**config.mk**
```make
export PLATFORM = asap7
export DESIGN_NAME = control_unit_flat
export DESIGN_NICKNAME = d
export VERILOG_FILES = /design/src/rtl/cu_pkg.sv /design/src/rtl/control_unit_if.sv /design/src/rtl/cu_decoder.sv /design/src/rtl/control_unit.sv /design/src/flat_wrapper.sv
export SDC_FILE = /design/constraint.sdc
export NUM_CORES = 1
export LEC_CHECK = 0
export ABC_AREA = 1
export BUFFER_PORTS_ARGS = -buffer_cell BUFx4_ASAP7_75t_R
export CORE_UTILIZATION = 46
export CORNER = TC
export DETAILED_ROUTE_END_ITERATION = 10
export GPL_TIMING_DRIVEN = 0
export PLACE_DENSITY_LB_ADDON = 0.25
export SYNTH_ARGS = -nofsm -noshare
export SYNTH_HDL_FRONTEND = slang
export SYNTH_HIERARCHICAL = 1
export SYNTH_MINIMUM_KEEP_SIZE = 0
export SYNTH_SLANG_ARGS = --single-unit
```
**constraint.sdc**
```tcl
# times in ps, capacitances in fF
create_clock -name clk -period 255 [get_ports clk]
set_clock_uncertainty 15 [all_clocks]
set_input_delay 38.25 -clock clk [delete_from_list [all_inputs] [get_ports clk]]
set_output_delay 38.25 -clock clk [all_outputs]
set_load 1 [all_outputs]
```
**src/rtl/cu_pkg.sv**
```systemverilog
// cu_pkg: state, opcode and ALU encodings shared by the control_unit slice
package cu_pkg;
  typedef enum logic [2:0] {S_IDLE, S_FETCH, S_DECODE, S_EXEC1, S_EXEC2, S_HALT} state_t;
  localparam logic [3:0] OP_NOP   = 4'h0;
  localparam logic [3:0] OP_LOAD  = 4'h1;
  localparam logic [3:0] OP_STORE = 4'h2;
  localparam logic [3:0] OP_MOVR  = 4'h3;
  localparam logic [3:0] OP_MVAC  = 4'h4;
  localparam logic [3:0] OP_ADD   = 4'h5;
  localparam logic [3:0] OP_SUB   = 4'h6;
  localparam logic [3:0] OP_INCAR = 4'h7;
  localparam logic [3:0] OP_LDAR  = 4'h8;
  localparam logic [3:0] OP_JMPZ  = 4'h9;
  localparam logic [3:0] OP_JMP   = 4'hA;
  localparam logic [3:0] OP_MUL   = 4'hB;
  localparam logic [3:0] OP_PCAR  = 4'hC;
  localparam logic [3:0] OP_END   = 4'hF;
  localparam logic [1:0] ALU_PASS = 2'b00;
  localparam logic [1:0] ALU_ADD  = 2'b01;
  localparam logic [1:0] ALU_SUB  = 2'b10;
  localparam logic [1:0] ALU_MUL  = 2'b11;
endpackage

```
**src/rtl/control_unit_if.sv**
```systemverilog
// control_unit_if: instruction/flag inputs and bus select/strobe outputs between sequencer and datapath
interface control_unit_if;
  logic [15:0] ir;
  logic z_flag;
  logic PC_read_en, AR_read_en, AC_read_en, R_read_en, IM_read_en, DM_read_en, DR_read_en;
  logic IR_write_en, PC_write_en, AR_write_en, AC_write_en, R_write_en, DR_write_en, DM_write_en;
  logic PC_inc, AR_inc;
  logic [1:0] alu_op;
  modport master (
    input ir, z_flag,
    output PC_read_en, AR_read_en, AC_read_en, R_read_en, IM_read_en, DM_read_en, DR_read_en,
    output IR_write_en, PC_write_en, AR_write_en, AC_write_en, R_write_en, DR_write_en, DM_write_en,
    output PC_inc, AR_inc, alu_op
  );
  modport slave (
    output ir, z_flag,
    input PC_read_en, AR_read_en, AC_read_en, R_read_en, IM_read_en, DM_read_en, DR_read_en,
    input IR_write_en, PC_write_en, AR_write_en, AC_write_en, R_write_en, DR_write_en, DM_write_en,
    input PC_inc, AR_inc, alu_op
  );
endinterface

```
**src/rtl/cu_decoder.sv**
```systemverilog
// cu_decoder: opcode classification (two-cycle, END, legal); CU_MUL_EN makes opcode B a legal two-cycle MUL
module cu_decoder
  import cu_pkg::*;
(
  input  logic [3:0] opcode,
  output logic       is_two_cycle,
  output logic       is_end,
  output logic       legal
);
  assign is_end = opcode == OP_END;
`ifdef CU_MUL_EN
  assign is_two_cycle = opcode == OP_LOAD || opcode == OP_MUL;
  assign legal = opcode <= OP_PCAR || is_end;
`else
  assign is_two_cycle = opcode == OP_LOAD;
  assign legal = (opcode <= OP_PCAR && opcode != OP_MUL) || is_end;
`endif
endmodule

```
**src/rtl/control_unit.sv**
```systemverilog
// control_unit: fetch/decode/execute sequencer driving one bus source per cycle; define CU_MUL_EN for opcode B MUL
module control_unit
  import cu_pkg::*;
#(
  parameter int CNT_W = 16
) (
  input  logic             clk,
  input  logic             rst,
  input  logic             start,
  control_unit_if.master   bus,
  output logic             halted,
  output logic [CNT_W-1:0] instr_count
);
  state_t state, state_nx;
  logic [3:0] op, exec_op;
  logic two, is_end, legal;
  assign op = bus.ir[15:12];
  cu_decoder u_dec (.opcode(op), .is_two_cycle(two), .is_end(is_end), .legal(legal));
  // undefined opcodes fall through to the NOP row of the execute decode
  assign exec_op = legal ? op : OP_NOP;
  assign halted = state == S_HALT;
  always_ff @(posedge clk) begin
    if (rst) begin
      state <= S_IDLE;
      instr_count <= '0;
    end else begin
      state <= state_nx;
      if (state == S_FETCH) instr_count <= instr_count + 1'b1;
    end
  end
  always_comb begin
    state_nx = state;
    case (state)
      S_IDLE:   state_nx = start ? S_FETCH : S_IDLE;
      S_FETCH:  state_nx = S_DECODE;
      S_DECODE: state_nx = is_end ? S_HALT : S_EXEC1;
      S_EXEC1:  state_nx = two ? S_EXEC2 : S_FETCH;
      S_EXEC2:  state_nx = S_FETCH;
      default:  state_nx = state;
    endcase
  end
  always_comb begin
    bus.PC_read_en = 1'b0;
    bus.AR_read_en = 1'b0;
    bus.AC_read_en = 1'b0;
    bus.R_read_en = 1'b0;
    bus.IM_read_en = 1'b0;
    bus.DM_read_en = 1'b0;
    bus.DR_read_en = 1'b0;
    bus.IR_write_en = 1'b0;
    bus.PC_write_en = 1'b0;
    bus.AR_write_en = 1'b0;
    bus.AC_write_en = 1'b0;
    bus.R_write_en = 1'b0;
    bus.DR_write_en = 1'b0;
    bus.DM_write_en = 1'b0;
    bus.PC_inc = 1'b0;
    bus.AR_inc = 1'b0;
    bus.alu_op = ALU_PASS;
    case (state)
      S_FETCH: begin
        bus.IM_read_en = 1'b1;
        bus.IR_write_en = 1'b1;
        bus.PC_inc = 1'b1;
      end
      S_EXEC1: begin
        case (exec_op)
          OP_LOAD:  begin bus.DM_read_en = 1'b1; bus.DR_write_en = 1'b1; end
          OP_STORE: begin bus.AC_read_en = 1'b1; bus.DM_write_en = 1'b1; end
          OP_MOVR:  begin bus.AC_read_en = 1'b1; bus.R_write_en = 1'b1; end
          OP_MVAC:  begin bus.R_read_en = 1'b1; bus.AC_write_en = 1'b1; end
          OP_ADD:   begin bus.R_read_en = 1'b1; bus.alu_op = ALU_ADD; bus.AC_write_en = 1'b1; end
          OP_SUB:   begin bus.R_read_en = 1'b1; bus.alu_op = ALU_SUB; bus.AC_write_en = 1'b1; end
          OP_INCAR: bus.AR_inc = 1'b1;
          OP_LDAR:  begin bus.AC_read_en = 1'b1; bus.AR_write_en = 1'b1; end
          OP_JMPZ:  begin bus.AC_read_en = 1'b1; bus.PC_write_en = bus.z_flag; end
          OP_JMP:   begin bus.AC_read_en = 1'b1; bus.PC_write_en = 1'b1; end
          OP_PCAR:  begin bus.PC_read_en = 1'b1; bus.AR_write_en = 1'b1; end
`ifdef CU_MUL_EN
          OP_MUL:   begin bus.R_read_en = 1'b1; bus.alu_op = ALU_MUL; end
`endif
          default: ;
        endcase
      end
      S_EXEC2: begin
        bus.AC_write_en = 1'b1;
        if (op == OP_LOAD) bus.DR_read_en = 1'b1;
`ifdef CU_MUL_EN
        else begin
          bus.R_read_en = 1'b1;
          bus.alu_op = ALU_MUL;
        end
`endif
      end
      default: ;
    endcase
  end
endmodule

```
**src/flat_wrapper.sv**
```systemverilog
// flat-port wrapper written by rule: the top's interface ports become plain ports
module control_unit_flat import cu_pkg::*;
#(
  parameter int CNT_W = 16
)
  (clk, rst, start, halted, instr_count, bus_ir, bus_z_flag, bus_PC_read_en, bus_AR_read_en, bus_AC_read_en, bus_R_read_en, bus_IM_read_en, bus_DM_read_en, bus_DR_read_en, bus_IR_write_en, bus_PC_write_en, bus_AR_write_en, bus_AC_write_en, bus_R_write_en, bus_DR_write_en, bus_DM_write_en, bus_PC_inc, bus_AR_inc, bus_alu_op);
  control_unit_if bus_i ();
  input  logic clk;
  input  logic rst;
  input  logic start;
  output logic halted;
  output logic [CNT_W-1:0] instr_count;
  input wire logic [$bits(bus_i.ir)-1:0] bus_ir;
  input wire logic [$bits(bus_i.z_flag)-1:0] bus_z_flag;
  output wire logic [$bits(bus_i.PC_read_en)-1:0] bus_PC_read_en;
  output wire logic [$bits(bus_i.AR_read_en)-1:0] bus_AR_read_en;
  output wire logic [$bits(bus_i.AC_read_en)-1:0] bus_AC_read_en;
  output wire logic [$bits(bus_i.R_read_en)-1:0] bus_R_read_en;
  output wire logic [$bits(bus_i.IM_read_en)-1:0] bus_IM_read_en;
  output wire logic [$bits(bus_i.DM_read_en)-1:0] bus_DM_read_en;
  output wire logic [$bits(bus_i.DR_read_en)-1:0] bus_DR_read_en;
  output wire logic [$bits(bus_i.IR_write_en)-1:0] bus_IR_write_en;
  output wire logic [$bits(bus_i.PC_write_en)-1:0] bus_PC_write_en;
  output wire logic [$bits(bus_i.AR_write_en)-1:0] bus_AR_write_en;
  output wire logic [$bits(bus_i.AC_write_en)-1:0] bus_AC_write_en;
  output wire logic [$bits(bus_i.R_write_en)-1:0] bus_R_write_en;
  output wire logic [$bits(bus_i.DR_write_en)-1:0] bus_DR_write_en;
  output wire logic [$bits(bus_i.DM_write_en)-1:0] bus_DM_write_en;
  output wire logic [$bits(bus_i.PC_inc)-1:0] bus_PC_inc;
  output wire logic [$bits(bus_i.AR_inc)-1:0] bus_AR_inc;
  output wire logic [$bits(bus_i.alu_op)-1:0] bus_alu_op;
  assign bus_i.ir = bus_ir;
  assign bus_i.z_flag = bus_z_flag;
  assign bus_PC_read_en = bus_i.PC_read_en;
  assign bus_AR_read_en = bus_i.AR_read_en;
  assign bus_AC_read_en = bus_i.AC_read_en;
  assign bus_R_read_en = bus_i.R_read_en;
  assign bus_IM_read_en = bus_i.IM_read_en;
  assign bus_DM_read_en = bus_i.DM_read_en;
  assign bus_DR_read_en = bus_i.DR_read_en;
  assign bus_IR_write_en = bus_i.IR_write_en;
  assign bus_PC_write_en = bus_i.PC_write_en;
  assign bus_AR_write_en = bus_i.AR_write_en;
  assign bus_AC_write_en = bus_i.AC_write_en;
  assign bus_R_write_en = bus_i.R_write_en;
  assign bus_DR_write_en = bus_i.DR_write_en;
  assign bus_DM_write_en = bus_i.DM_write_en;
  assign bus_PC_inc = bus_i.PC_inc;
  assign bus_AR_inc = bus_i.AR_inc;
  assign bus_alu_op = bus_i.alu_op;
  control_unit #(.CNT_W(CNT_W)) u_core (.clk(clk), .rst(rst), .start(start), .bus(bus_i), .halted(halted), .instr_count(instr_count));
endmodule
```
## After elaboration in Yosys (flattened, before gate mapping)

Index checks and enable logic that the tools add are counted.

| operators by class | value |
|---|---|
| add/sub/neg operators | 1 |
| magnitude comparators | 1 |
| equal/unequal tests | 19 |
| multiplexer cells | 29 |
| reduce and logical (&&, ||, !) cells | 7 |

Operator list:

| kind | count |
|---|---|
| two-way mux 1 bit | 21 |
| equality test 4 bit, second input constant | 5 |
| adder 16 x 1 -> 16 bit, second input constant | 1 |
| equality test 4 x 3 -> 1 bit, second input constant | 4 |
| one-hot mux 3 bit (5 select lines) | 1 |
| equality test 4 x 1 -> 1 bit, second input constant | 2 |
| equality test 4 x 2 -> 1 bit, second input constant | 2 |
| equality test 3 x 2 -> 1 bit, second input constant | 2 |
| equality test 3 bit, second input constant | 2 |
| two-way mux 3 bit | 2 |
| nonzero test 5 bit | 1 |
| OR reduction 5 bit | 1 |
| less-or-equal comparator 4 bit, second input constant | 1 |
| two-way mux 4 bit | 1 |
| != test 4 bit, second input constant | 1 |
| one-hot mux 1 bit (2 select lines) | 2 |
| one-hot mux 2 bit (2 select lines) | 1 |
| equality test 3 x 1 -> 1 bit, second input constant | 1 |
| zero test 3 bit | 1 |
| OR reduction 3 bit | 1 |
| two-way mux 2 bit | 1 |
| OR reduction 2 bit | 1 |
| logical AND 1 bit | 1 |
| logical OR 1 bit | 1 |

| storage, ports and cells | value |
|---|---|
| bits in registers | 19 |
| input port bits | 20 |
| output and inout bits | 35 |
| logic and storage cells | 59 |

## Logic depth before layout (Yosys ltp)

Gate-level depths: netlist of the first run.

| logic depth | value |
|---|---|
| depth in word-level cells | 8 |
| mapped depth | 8 |
| mapped depth without buffers | 8 |

## Hierarchy

Netlist of the first run, hierarchy kept.

By module, submodules not included:

| module | instances | cells each | area each (um^2) | seq. area each (um^2) |
|---|---|---|---|---|
| control_unit | 1 | 169 | 18.896 | 5.540 |
| cu_decoder | 1 | 11 | 1.181 | 0.000 |

## Least setup slack after synthesis of the first run

OpenSTA, ideal clock, no wires.

| timing path | value |
|---|---|
| kind | reg2out |
| start | register u_core.state[1] |
| end | output bus_AR_inc |
| arrival | 210.6 ps |
| required time | 201.8 ps |
| setup slack | -8.9 ps |
| cell stages (with the launch flop) | 6 |
| path buffers | 0 |
| cells stage by stage | DFFHQNx1 > INVx2 > NAND2x1 > NOR2x1 > AND4x1 > AND3x1 |

| on the way | value |
|---|---|
| longest elaborated chain between the ends | 2 |

Ends and longest elaborated chain:

| what | RTL line | text |
|---|---|---|
| start, declared | control_unit.sv:14 | `state_t state, state_nx;` |
| start signal, assigned | control_unit.sv:27 | `state <= state_nx;` |
| equality test 3 x 2 -> 1 bit | control_unit.sv:60 | `case (state)` |
| two-way mux 1 bit | control_unit.sv:60 |  |
| end, declared | flat_wrapper.sv:30 | `output wire logic [$bits(bus_i.AR_inc)-1:0] bus_AR_inc;` |

Every way passes these cells.

## Final worst setup path of the first run

| timing path | value |
|---|---|
| start | register u_core.state[1] |
| end | output bus_DR_write_en |

| on the way | value |
|---|---|
| longest elaborated chain between the ends | 2 |

Ends and longest elaborated chain:

| what | RTL line | text |
|---|---|---|
| equality test 3 x 2 -> 1 bit | control_unit.sv:60 |  |
| two-way mux 1 bit | control_unit.sv:60 |  |
| end, declared | flat_wrapper.sv:27 | `output wire logic [$bits(bus_i.DR_write_en)-1:0] bus_DR_write_en;` |

Every way passes these cells.

==> impl_metrics.csv, run 1 <==
group,metric,value,unit
pwr,combPwrFrac,0.317,
pwr,swShare,0.287,
sta,max_slew_margin,0.810,
sta,rsz0062_at_grt,"yes",
final_layout,n_antenna_cell,0,
drt,drt-initial-drc-count,18,
placed_design,dp.cells,269,
logic_synthesis,syn_avg_cell_area,0.112,um2
cts,clk_pin_slew,33,ps
logic_synthesis,synth_seq_cells,19,
logic_synthesis,synth_top_area_cell,"DFFHQNx1",
pwr,p_int,0.142,mW
setup_path,required,202,ps
placed_design,routabilityCongestion,0.546,
sta,setup_viol,28,
drt,m2Wirelength,159,um
floorplanning,rows,24,
drt,ant_nets,0,
logic_synthesis,synth.distinct_cells,25,
setup_path,cp-start-kind,"register",
setup_path,cp_max_fo,5,
sta,setup_ws,-53.6,ps
pwr,powerDensity,6690,nW/um2
drt,wire_per_inst,1.36,um
pwr,p_switching,0.0574,mW
global_routing,grt_max_degree,11,
sta,maxSlewViolCount,0,
cts,htreeDepth,1,
cts,cts_tree,"built",
setup_path,cp.arrival,255,ps
pwr,ir_worst_vdd,2.04,mV
floorplanning,placeableCoreArea,42.3,um2
drt,vias_per_cell,5.36,
sta,hold_viol_final,0,
sta,fmax,3240,MHz
floorplanning,ioPinCount,55,
logic_synthesis,yosysWarnings,34,
outcome,status,"complete, but fails checks",
drt,wl_m3,196,um
final_layout,area_growth,48.8,%
placed_design,post-place-ws,-45.4,ps
placed_design,io_buffers,41,
global_routing,grt_use_total,0.0682,
final_layout,drive_gt1_frac,0.490,
cts,clk_latency,47,ps
setup_path,crit_type,"register to output port",
logic_synthesis,syn_inst,180,
drt,drt-total-wl,402,um
global_routing,grt_overflow,0,
cts,root_buffer,"BUFx2",
floorplanning,die_w,8.61,um
floorplanning,dieArea,74.1,um2
cts,clockBufferDepth,2,
sta,min_period,309,ps
logic_synthesis,syn-num-nets,200,
final_layout,fillers,231,
final_layout,nets,268,
flow_run,max-cap-violations,0,
final_layout,stdcell_count,295,
pwr,seqPwrFrac,0.464,
pwr,p_leak,34.4,nW
sta,whs,6.89,ps
floorplanning,die-height,8.61,um
global_routing,grt_pass1_vias,1564,
logic_synthesis,netlist_area,20.1,um2
pwr,p_clk_frac,0.219,
drt,route.detailed.drc,0,
placed_design,dp_hpwl,302,um
sta,tightest_slew,60.9,ps
pwr,power,0.200,mW
drt,drt-pass1-iter-count,3,
final_layout,regArea,5.57,um2
drt,wl_m4,33,um
cts,cts_sinks,19,
floorplanning,start_util,0.474,
logic_synthesis,synth_top_cell_area_share,0.276,
outcome,violations,"negative setup slack",
final_layout,multi_input_area,13.1,um2
drt,via_count,1582,
logic_synthesis,ys_seq_area_frac,0.276,
logic_synthesis,ys_top_cells_by_area,"DFFHQNx1 (28%), NOR2x1 (10%), NAND2x1 (7.4%)",
sta,period_share,1.21,
final_layout,final_core_util,0.706,
global_routing,grt_pass1_wl,666,um
cts,cts_buffers,3,
hold_path,hold_class,"input port to register",
setup_path,end_kind,"output port",
stage by stage:
stage	area (um2)	TNS, ps
after detailed placement	25.7	-355
final	29.9	-891
after global placement	25.7	-364
after floorplan	20.1	-8.39
after CTS	27.9	-636
after global routing	29.9	-1130
layout by cell type (no fill, tap or decap):
cell type,instances
AO21x1,11
INVx2,3
OAI21x1,7
INVx4,1
AND3x4,3
AND3x1,14
BUFx4f,10
OR3x1,1
BUFx3,14
INVx1,26
NOR2x2,6
OA211x2,2
AND3x2,1
AND4x1,3
AOI211x1,1
NAND3x2,1
INVx3,2
OA21x2,6
NOR2x1,22
AND4x2,1
BUFx12f,2
DFFHQNx2,2
AOI21x1,8
AO32x1,1
BUFx2,7
AND2x2,8
BUFx4,23
NAND2x1,14
NAND2x2,9
DFFHQNx1,17
BUFx6f,17
AND2x4,3
TIELOx1,1
state kept, by name, summed over array words and instances (netlist names):
register and flops:
u_core/state 3, u_core/instr_count 16
per-layer routing:
metal / vias up / GRT usage / part of all wire
M7: - / 0 / 0
M6: 0 / 0 / 0
M5: 0 / 0.0287 / 0.032
M4: 18 / 0.0335 / 0.082
M3: 62 / 0.134 / 0.49
M2: 801 / 0.136 / 0.40
M1: 701 / - / -
kinds of logic (layout without fill, tap and decap cells):
family,after synthesis,after routing,share of synthesized area
AOI/OAI and AO/OA,36,36,0.192
buffers and inverters,38,105,0.107
DFF,19,19,0.276
other,1,1,0.00218
and+or+nand+nor,86,86,0.423
power groups by stage:
stage	clock [mW]	sequential, mW	combinational [mW]
2_1_floorplan	0	0.0973	0.0274
3_3_place_gp	0	0.0977	0.0398
3_5_place_dp	0	0.0977	0.0399
4_1_cts	0.0443	0.0929	0.0496
5_1_grt	0.0460	0.0928	0.0660
6_report	0.0438	0.0927	0.0634
layout make-up:
type                            instances  share of cell area
Multi-Input combinational cell        122               0.437
Timing Repair Buffer                   63               0.240
Sequential cell                        19               0.186
Inverter                               32              0.0517
Tap cell                               48              0.0469
Buffer                                  6              0.0264
Clock buffer                            4             0.00976
Tie cell                                1             0.00146
worst max-delay path, stage by stage (launching register included):
cell and delay [ps]:
DFFHQNx2 71, INVx3 15, NAND2x2 12, NOR2x2 17
BUFx6f 21, AND4x1 35, BUFx3 22, BUFx6f 15
final timing paths:
kind | end | start | slack, ps | cells past startpoint
worst min register to register | u_core/instr_count[8] | u_core/instr_count[8] | 42 | 1
worst max register to register | u_core/instr_count[8] | u_core/state[1] | -36 | 10
worst min-delay path | u_core/state[0] | rst | 7 | 3
worst max-delay path | bus_DR_write_en | u_core/state[1] | -54 | 7
timing repair:
action                                  in CTS  in global routing
pin swaps                                   12                 10
hold buffers                                 1                  0
hold endpoints to repair                     3                  0
endpoints found under the setup margin      23                 27
resized for setup                           30                 25
setup buffers                               11                 11
Yosys cell counts:
| cell type | instances |
|---|---|
| AO32x1 | 1 |
| OA21x2 | 6 |
| BUFx12f | 1 |
| AND4x1 | 4 |
| NAND2x1 | 17 |
| DFFHQNx1 | 19 |
| INVx4 | 1 |
| OAI21x1 | 7 |
| AO21x1 | 11 |
| TIELOx1 | 1 |
| NAND2x2 | 6 |
| BUFx2 | 5 |
| INVx2 | 5 |
| OR3x1 | 1 |
| AOI211x1 | 1 |
| NAND3x1 | 1 |
| AND3x1 | 16 |
| INVx1 | 26 |
| NOR2x2 | 5 |
| AND2x2 | 8 |
| AOI21x1 | 8 |
| NOR2x1 | 23 |
| AND2x4 | 3 |
| OA211x2 | 2 |
| AND3x2 | 2 |
Power figures use the tool's default switching activity.
==> run 2: changes to the inputs <==
--- a/config.mk
+++ b/config.mk
@@ -6,7 +6,7 @@
 export NUM_CORES = 1
 export LEC_CHECK = 0
 export ABC_AREA = 1
-export BUFFER_PORTS_ARGS = -buffer_cell BUFx4_ASAP7_75t_R
+export BUFFER_PORTS_ARGS = -buffer_cell BUFx2_ASAP7_75t_R
 export CORE_UTILIZATION = 46
 export CORNER = TC
 export DETAILED_ROUTE_END_ITERATION = 10
==> run 2 against run 1 <==
Compared with the run above:
- the flow still finishes with violations (negative setup slack)
- sequential share of layout area up 1.4 points
- clock power up 29%
- non-clock buffer count fell by 3
- final cell count down 1.0%
- utilization down 4.8 points
- count of clock-buffer cells in the layout unchanged
- via count up 1.7%
- fmax rose by 1.0%
- routed wire length fell by 2.0%
==> impl_metrics.csv, run 2 (synthesized netlist as in run 1, its figures left out) <==
group,metric,value,unit
outcome,violations,"negative setup slack",
pwr,power,0.203,mW
drt,drt-total-wl,394,um
setup_path,crit_type,"register to output port",
final_layout,n_antenna_cell,0,
cts,cts_tree,"built",
floorplanning,dieArea,74.1,um2
sta,setup_viol,26,
setup_path,cp-startpoint,"u_core/state[1]",
sta,tns,-692,ps
drt,wl_m3,183,um
global_routing,grt_pass1_vias,1536,
drt,drt-pass1-iter-count,2,
final_layout,fillers,236,
sta,whs,6.40,ps
setup_path,worstRegToRegCells,9,
sta,max_slew_margin,0.805,
setup_path,end_kind,"output port",
setup_path,cp.arrival,252,ps
sta,fmax,3270,MHz
drt,route.detailed.drc,0,
pwr,powerDensity,7290,nW/um2
sta,min_period,305,ps
floorplanning,placeableCoreArea,42.3,um2
drt,wire_per_inst,1.35,um
pwr,p_leak,29.4,nW
final_layout,final_area,27.8,um2
sta,period_share,1.20,
pwr,ir_worst_vdd,1.92,mV
flow_run,max-cap-violations,0,
global_routing,grt_max_degree,12,
setup_path,required,202,ps
final_layout,largestRegisters,"u_core/instr_count: 16 flops, u_core/state: 3 flops",
placed_design,placed_cell_area,24.5,um2
final_layout,area_growth,38.7,%
drt,wl_m4,35,um
floorplanning,die_w,8.61,um
sta,rsz0062_at_grt,"yes",
cts,clk_latency,47,ps
floorplanning,start_util,0.474,
sta,tightest_slew,62.3,ps
drt,via_count,1609,
outcome,status,"complete, but fails checks",
hold_path,min_path_cells,3,
drt,vias_per_cell,5.51,
placed_design,routabilityCongestion,0.553,
global_routing,grt_use_total,0.0670,
setup_path,cp-start-kind,"register",
setup_path,r2r-start,"u_core/state[1]",
hold_path,min-delay-start,"rst",
drt,m2Wirelength,163,um
cts,clk_pin_slew,32,ps
sta,setup_ws,-50.4,ps
drt,ant_nets,0,
cts,root_buffer,"BUFx2",
hold_path,hold_class,"input port to register",
setup_path,cp_max_fo,5,
final_layout,final_common_cell,"BUFx3",
placed_design,dp_hpwl,290,um
final_layout,largest_register_ffs,16,
drt,drt-initial-drc-count,13,
cts,cts_buffers,3,
floorplanning,ioPinCount,55,
cts,cts_sinks,19,
floorplanning,rows,24,
global_routing,grt_pass1_wl,670,um
global_routing,grt_overflow,0,
final_layout,nets,265,
setup_path,r2r_slack,-23,ps
placed_design,io_buffers,41,
final_layout,drive_gt1_frac,0.480,
final_layout,top_register,"u_core/instr_count",
cts,htreeDepth,1,
sta,maxSlewViolCount,0,
cts,clockBufferDepth,2,
final_layout,final_cell_mix,"BUFx3 (30), BUFx2 (29), INVx1 (26)",
sta,hold_viol_final,0,
floorplanning,die-height,8.61,um
run 2: worst max-delay path: stages (launching register included):
cell,delay (ps)
DFFHQNx2,72
INVx3,15
NAND2x2,12
NOR2x2,17
AND4x2,45
AND3x1,28
BUFx3,18
run 2: cell type report:
cell class / count / area [um2] / area share
buffer: 5 / 0.525 / 0.0188
clock buffer: 4 / 0.423 / 0.0152
inverter: 32 / 1.56 / 0.0560
multi-input combinational: 122 / 12.9 / 0.462
sequential: 19 / 5.57 / 0.200
tap: 48 / 1.40 / 0.0503
tie: 1 / 0.0437 / 0.00157
timing repair buffer: 61 / 5.45 / 0.196
run 2: per-stage QoR:
stage	setup WS [ps]	utilization	cells
detailed placement	-38.7	0.580	269
floorplan	-5.41	-	180
CTS	-49.0	0.629	284
global route	-59.0	0.658	292
global placement	-40.9	0.580	269
finish	-50.4	0.658	292
run 2: worst paths after layout:
path	to
hold reg to reg	u_core/instr_count[8]
hold / removal	u_core/state[0]
setup / recovery	bus_AR_inc
setup reg to reg	u_core/instr_count[10]
run 2: routing by layer:
metal,global-route usage,share of wire,vias up
M7,0,0,-
M6,0,0,0
M2,0.145,0.41,819
M5,0.0230,0.028,0
M1,-,-,696
M3,0.127,0.46,79
M4,0.0291,0.089,15
run 2: power breakdown:
| group | internal (mW) | switching, mW | total, mW |
|---|---|---|---|
| clock network | 0.0286 | 0.0281 | 0.0566 |
| logic | 0.0282 | 0.0251 | 0.0533 |
| registers | 0.0904 | 0.00264 | 0.0931 |
run 2: what timing repair did:
action / in CTS / in global routing
hold buffers: 1 / 0
setup buffers: 10 / 9
setup endpoints to repair: 21 / 27
gates resized for setup: 26 / 15
endpoints found under the hold margin: 3 / 0
pin swaps: 11 / 17
==> run 3: changes to the inputs <==
--- a/config.mk
+++ b/config.mk
@@ -6,10 +6,10 @@
 export NUM_CORES = 1
 export LEC_CHECK = 0
 export ABC_AREA = 1
-export BUFFER_PORTS_ARGS = -buffer_cell BUFx2_ASAP7_75t_R
-export CORE_UTILIZATION = 46
+export CORE_UTILIZATION = 56
 export CORNER = TC
 export DETAILED_ROUTE_END_ITERATION = 10
+export DONT_BUFFER_PORTS = 1
 export GPL_TIMING_DRIVEN = 0
 export PLACE_DENSITY_LB_ADDON = 0.25
 export SYNTH_ARGS = -nofsm -noshare
==> run 3 against run 2 <==
Compared with the run above:
- the flow still finishes with violations (negative setup slack)
- via count decreased by 7.3%
- critical path depth decreased by 1
- utilization increased by 7.1 points
- routed wire length up 3.0%
- power is 3.1% lower
- largest cell class unchanged
==> impl_metrics.csv, run 3 (synthesized netlist as in run 1, its figures left out) <==
group,metric,value,unit
final_layout,regArea,5.57,um2
placed_design,post-place-ws,-21.8,ps
final_layout,fillers,177,
setup_path,crit_type,"register to output port",
floorplanning,ioPinCount,55,
final_layout,multi_input_area,13.0,um2
floorplanning,die-height,7.99,um
placed_design,dp.cells,222,
drt,drt-pass1-iter-count,2,
floorplanning,dieArea,63.8,um2
placed_design,routabilityCongestion,0.480,
drt,m2Wirelength,134,um
cts,cts_sinks,19,
hold_path,hold_class,"input port to register",
drt,ant_nets,0,
cts,clk_latency,47,ps
final_layout,area_growth,22.2,%
sta,setup_viol,25,
final_layout,final_common_cell,"INVx1",
sta,hold_viol_final,0,
sta,tns,-463,ps
cts,clk_pin_slew,36,ps
drt,wl_m4,25,um
sta,maxSlewViolCount,0,
pwr,power,0.197,mW
pwr,powerDensity,8010,nW/um2
final_layout,largestRegisters,"u_core/instr_count: 16 flops, u_core/state: 3 flops",
cts,root_buffer,"BUFx2",
setup_path,cp_slowest_cell,"DFFHQNx2",
hold_path,min-delay-start,"rst",
drt,vias_per_cell,6.09,
cts,clockBufferDepth,2,
final_layout,drive_gt1_frac,0.374,
floorplanning,placeableCoreArea,33.7,um2
drt,via_count,1492,
global_routing,grt_use_total,0.0790,
sta,min_period,291,ps
final_layout,stdcell_count,245,
sta,period_share,1.14,
setup_path,cp.arrival,238,ps
drt,route.detailed.drc,0,
cts,cts_buffers,3,
sta,tightest_slew,57.4,ps
cts,htreeDepth,1,
placed_design,dp_hpwl,289,um
floorplanning,die_w,7.99,um
final_layout,final_cell_mix,"INVx1 (26), NOR2x1 (22), DFFHQNx1 (17)",
placed_design,io_buffers,0,
setup_path,required,202,ps
setup_path,critPathMaxStageDelay,72,ps
final_layout,top_register,"u_core/instr_count",
global_routing,grt_pass1_vias,1503,
setup_path,cp-start-kind,"register",
sta,fmax,3440,MHz
final_layout,largest_register_ffs,16,
drt,wire_per_inst,1.66,um
floorplanning,rows,21,
setup_path,end_kind,"output port",
sta,rsz0062_at_grt,"yes",
global_routing,grt_overflow,0,
sta,max_slew_margin,0.821,
global_routing,grt_max_degree,12,
drt,wl_m3,221,um
flow_run,max-cap-violations,0,
drt,drt-initial-drc-count,18,
setup_path,cp_max_fo,6,
floorplanning,start_util,0.596,
final_layout,nets,224,
sta,setup_ws,-36.0,ps
pwr,ir_worst_vdd,2.46,mV
global_routing,grt_pass1_wl,664,um
setup_path,r2r-start,"u_core/state[1]",
setup_path,cp-startpoint,"u_core/state[1]",
final_layout,n_antenna_cell,0,
drt,drt-total-wl,406,um
outcome,violations,"negative setup slack",
cts,cts_tree,"built",
outcome,status,"complete, but fails checks",
setup_path,path_cells,"INVx3, NAND2x2, NOR2x2, AND4x2, AND3x1",
pwr,p_leak,23.5,nW
==> run 3: cell types whose count changed in the layout (fill, tap and decap cells not counted), moves of 2 or more <==
cell	before	now
BUFx2	29	8
BUFx3	30	11
BUFx6f	10	7
NAND2x1	13	15
NAND2x2	10	8
==> run 3: routing by layer <==
metal,GRT usage,part of all wire
M5,0.0352,0.059
M2,0.145,0.33
M6,0,0
M3,0.180,0.54
M7,0,0
M4,0.0222,0.062
==> run 3: report_power, final <==
| group | switching, mW | total [mW] | leakage [nW] | internal (mW) |
|---|---|---|---|---|
| sequential | 0.00213 | 0.0925 | 4.28 | 0.0904 |
| combinational | 0.0229 | 0.0474 | 18.7 | 0.0245 |
| clock | 0.0282 | 0.0567 | 0.512 | 0.0286 |
| total | 0.0532 | 0.197 | 23.5 | 0.143 |
==> run 3: layout make-up <==
cell class / count / share of cell area
plain buffers: 6 / 0.0321
clock buffers: 4 / 0.0172
repair buffers: 19 / 0.0790
inverters: 32 / 0.0648
well taps: 42 / 0.0499
flip-flops and latches: 19 / 0.227
tie cells: 1 / 0.00178
multi-input cells: 122 / 0.528
==> run 3: path summary, 6_finish.rpt <==
| kind | to | slack [ps] | depth (start not counted) |
|---|---|---|---|
| min | u_core/instr_count[15] | 3 | 3 |
| min reg2reg | u_core/instr_count[8] | 42 | 1 |
| max reg2reg | u_core/instr_count[10] | -23 | 9 |
| max | bus_AR_inc | -36 | 5 |
==> run 3: critical path, delay by kind of cell, from the launching register on <==
kind                   cells  cell delay, ps
DFF                        1              72
buffers and inverters      1              14
and+or+nand+nor            4             104
==> run 3: metrics by stage <==
step	hold slack, ps	utilization	area, um2
floorplan	16.0	-	20.1
global placement	16.6	0.635	21.4
detailed placement	16.4	0.635	21.4
CTS	0.544	0.714	24.0
global route	2.95	0.729	24.5
finish	3.01	0.729	24.5
==> run 3: repair_timing <==
action / 4_1_cts / 5_1_grt
hold endpoints to repair: 4 / 1
setup endpoints to repair: 23 / 29
gates resized for setup: 18 / 10
pin swaps: 20 / 6
setup buffers: 14 / 3
gates cloned: 1 / 0
hold buffers: 2 / 1
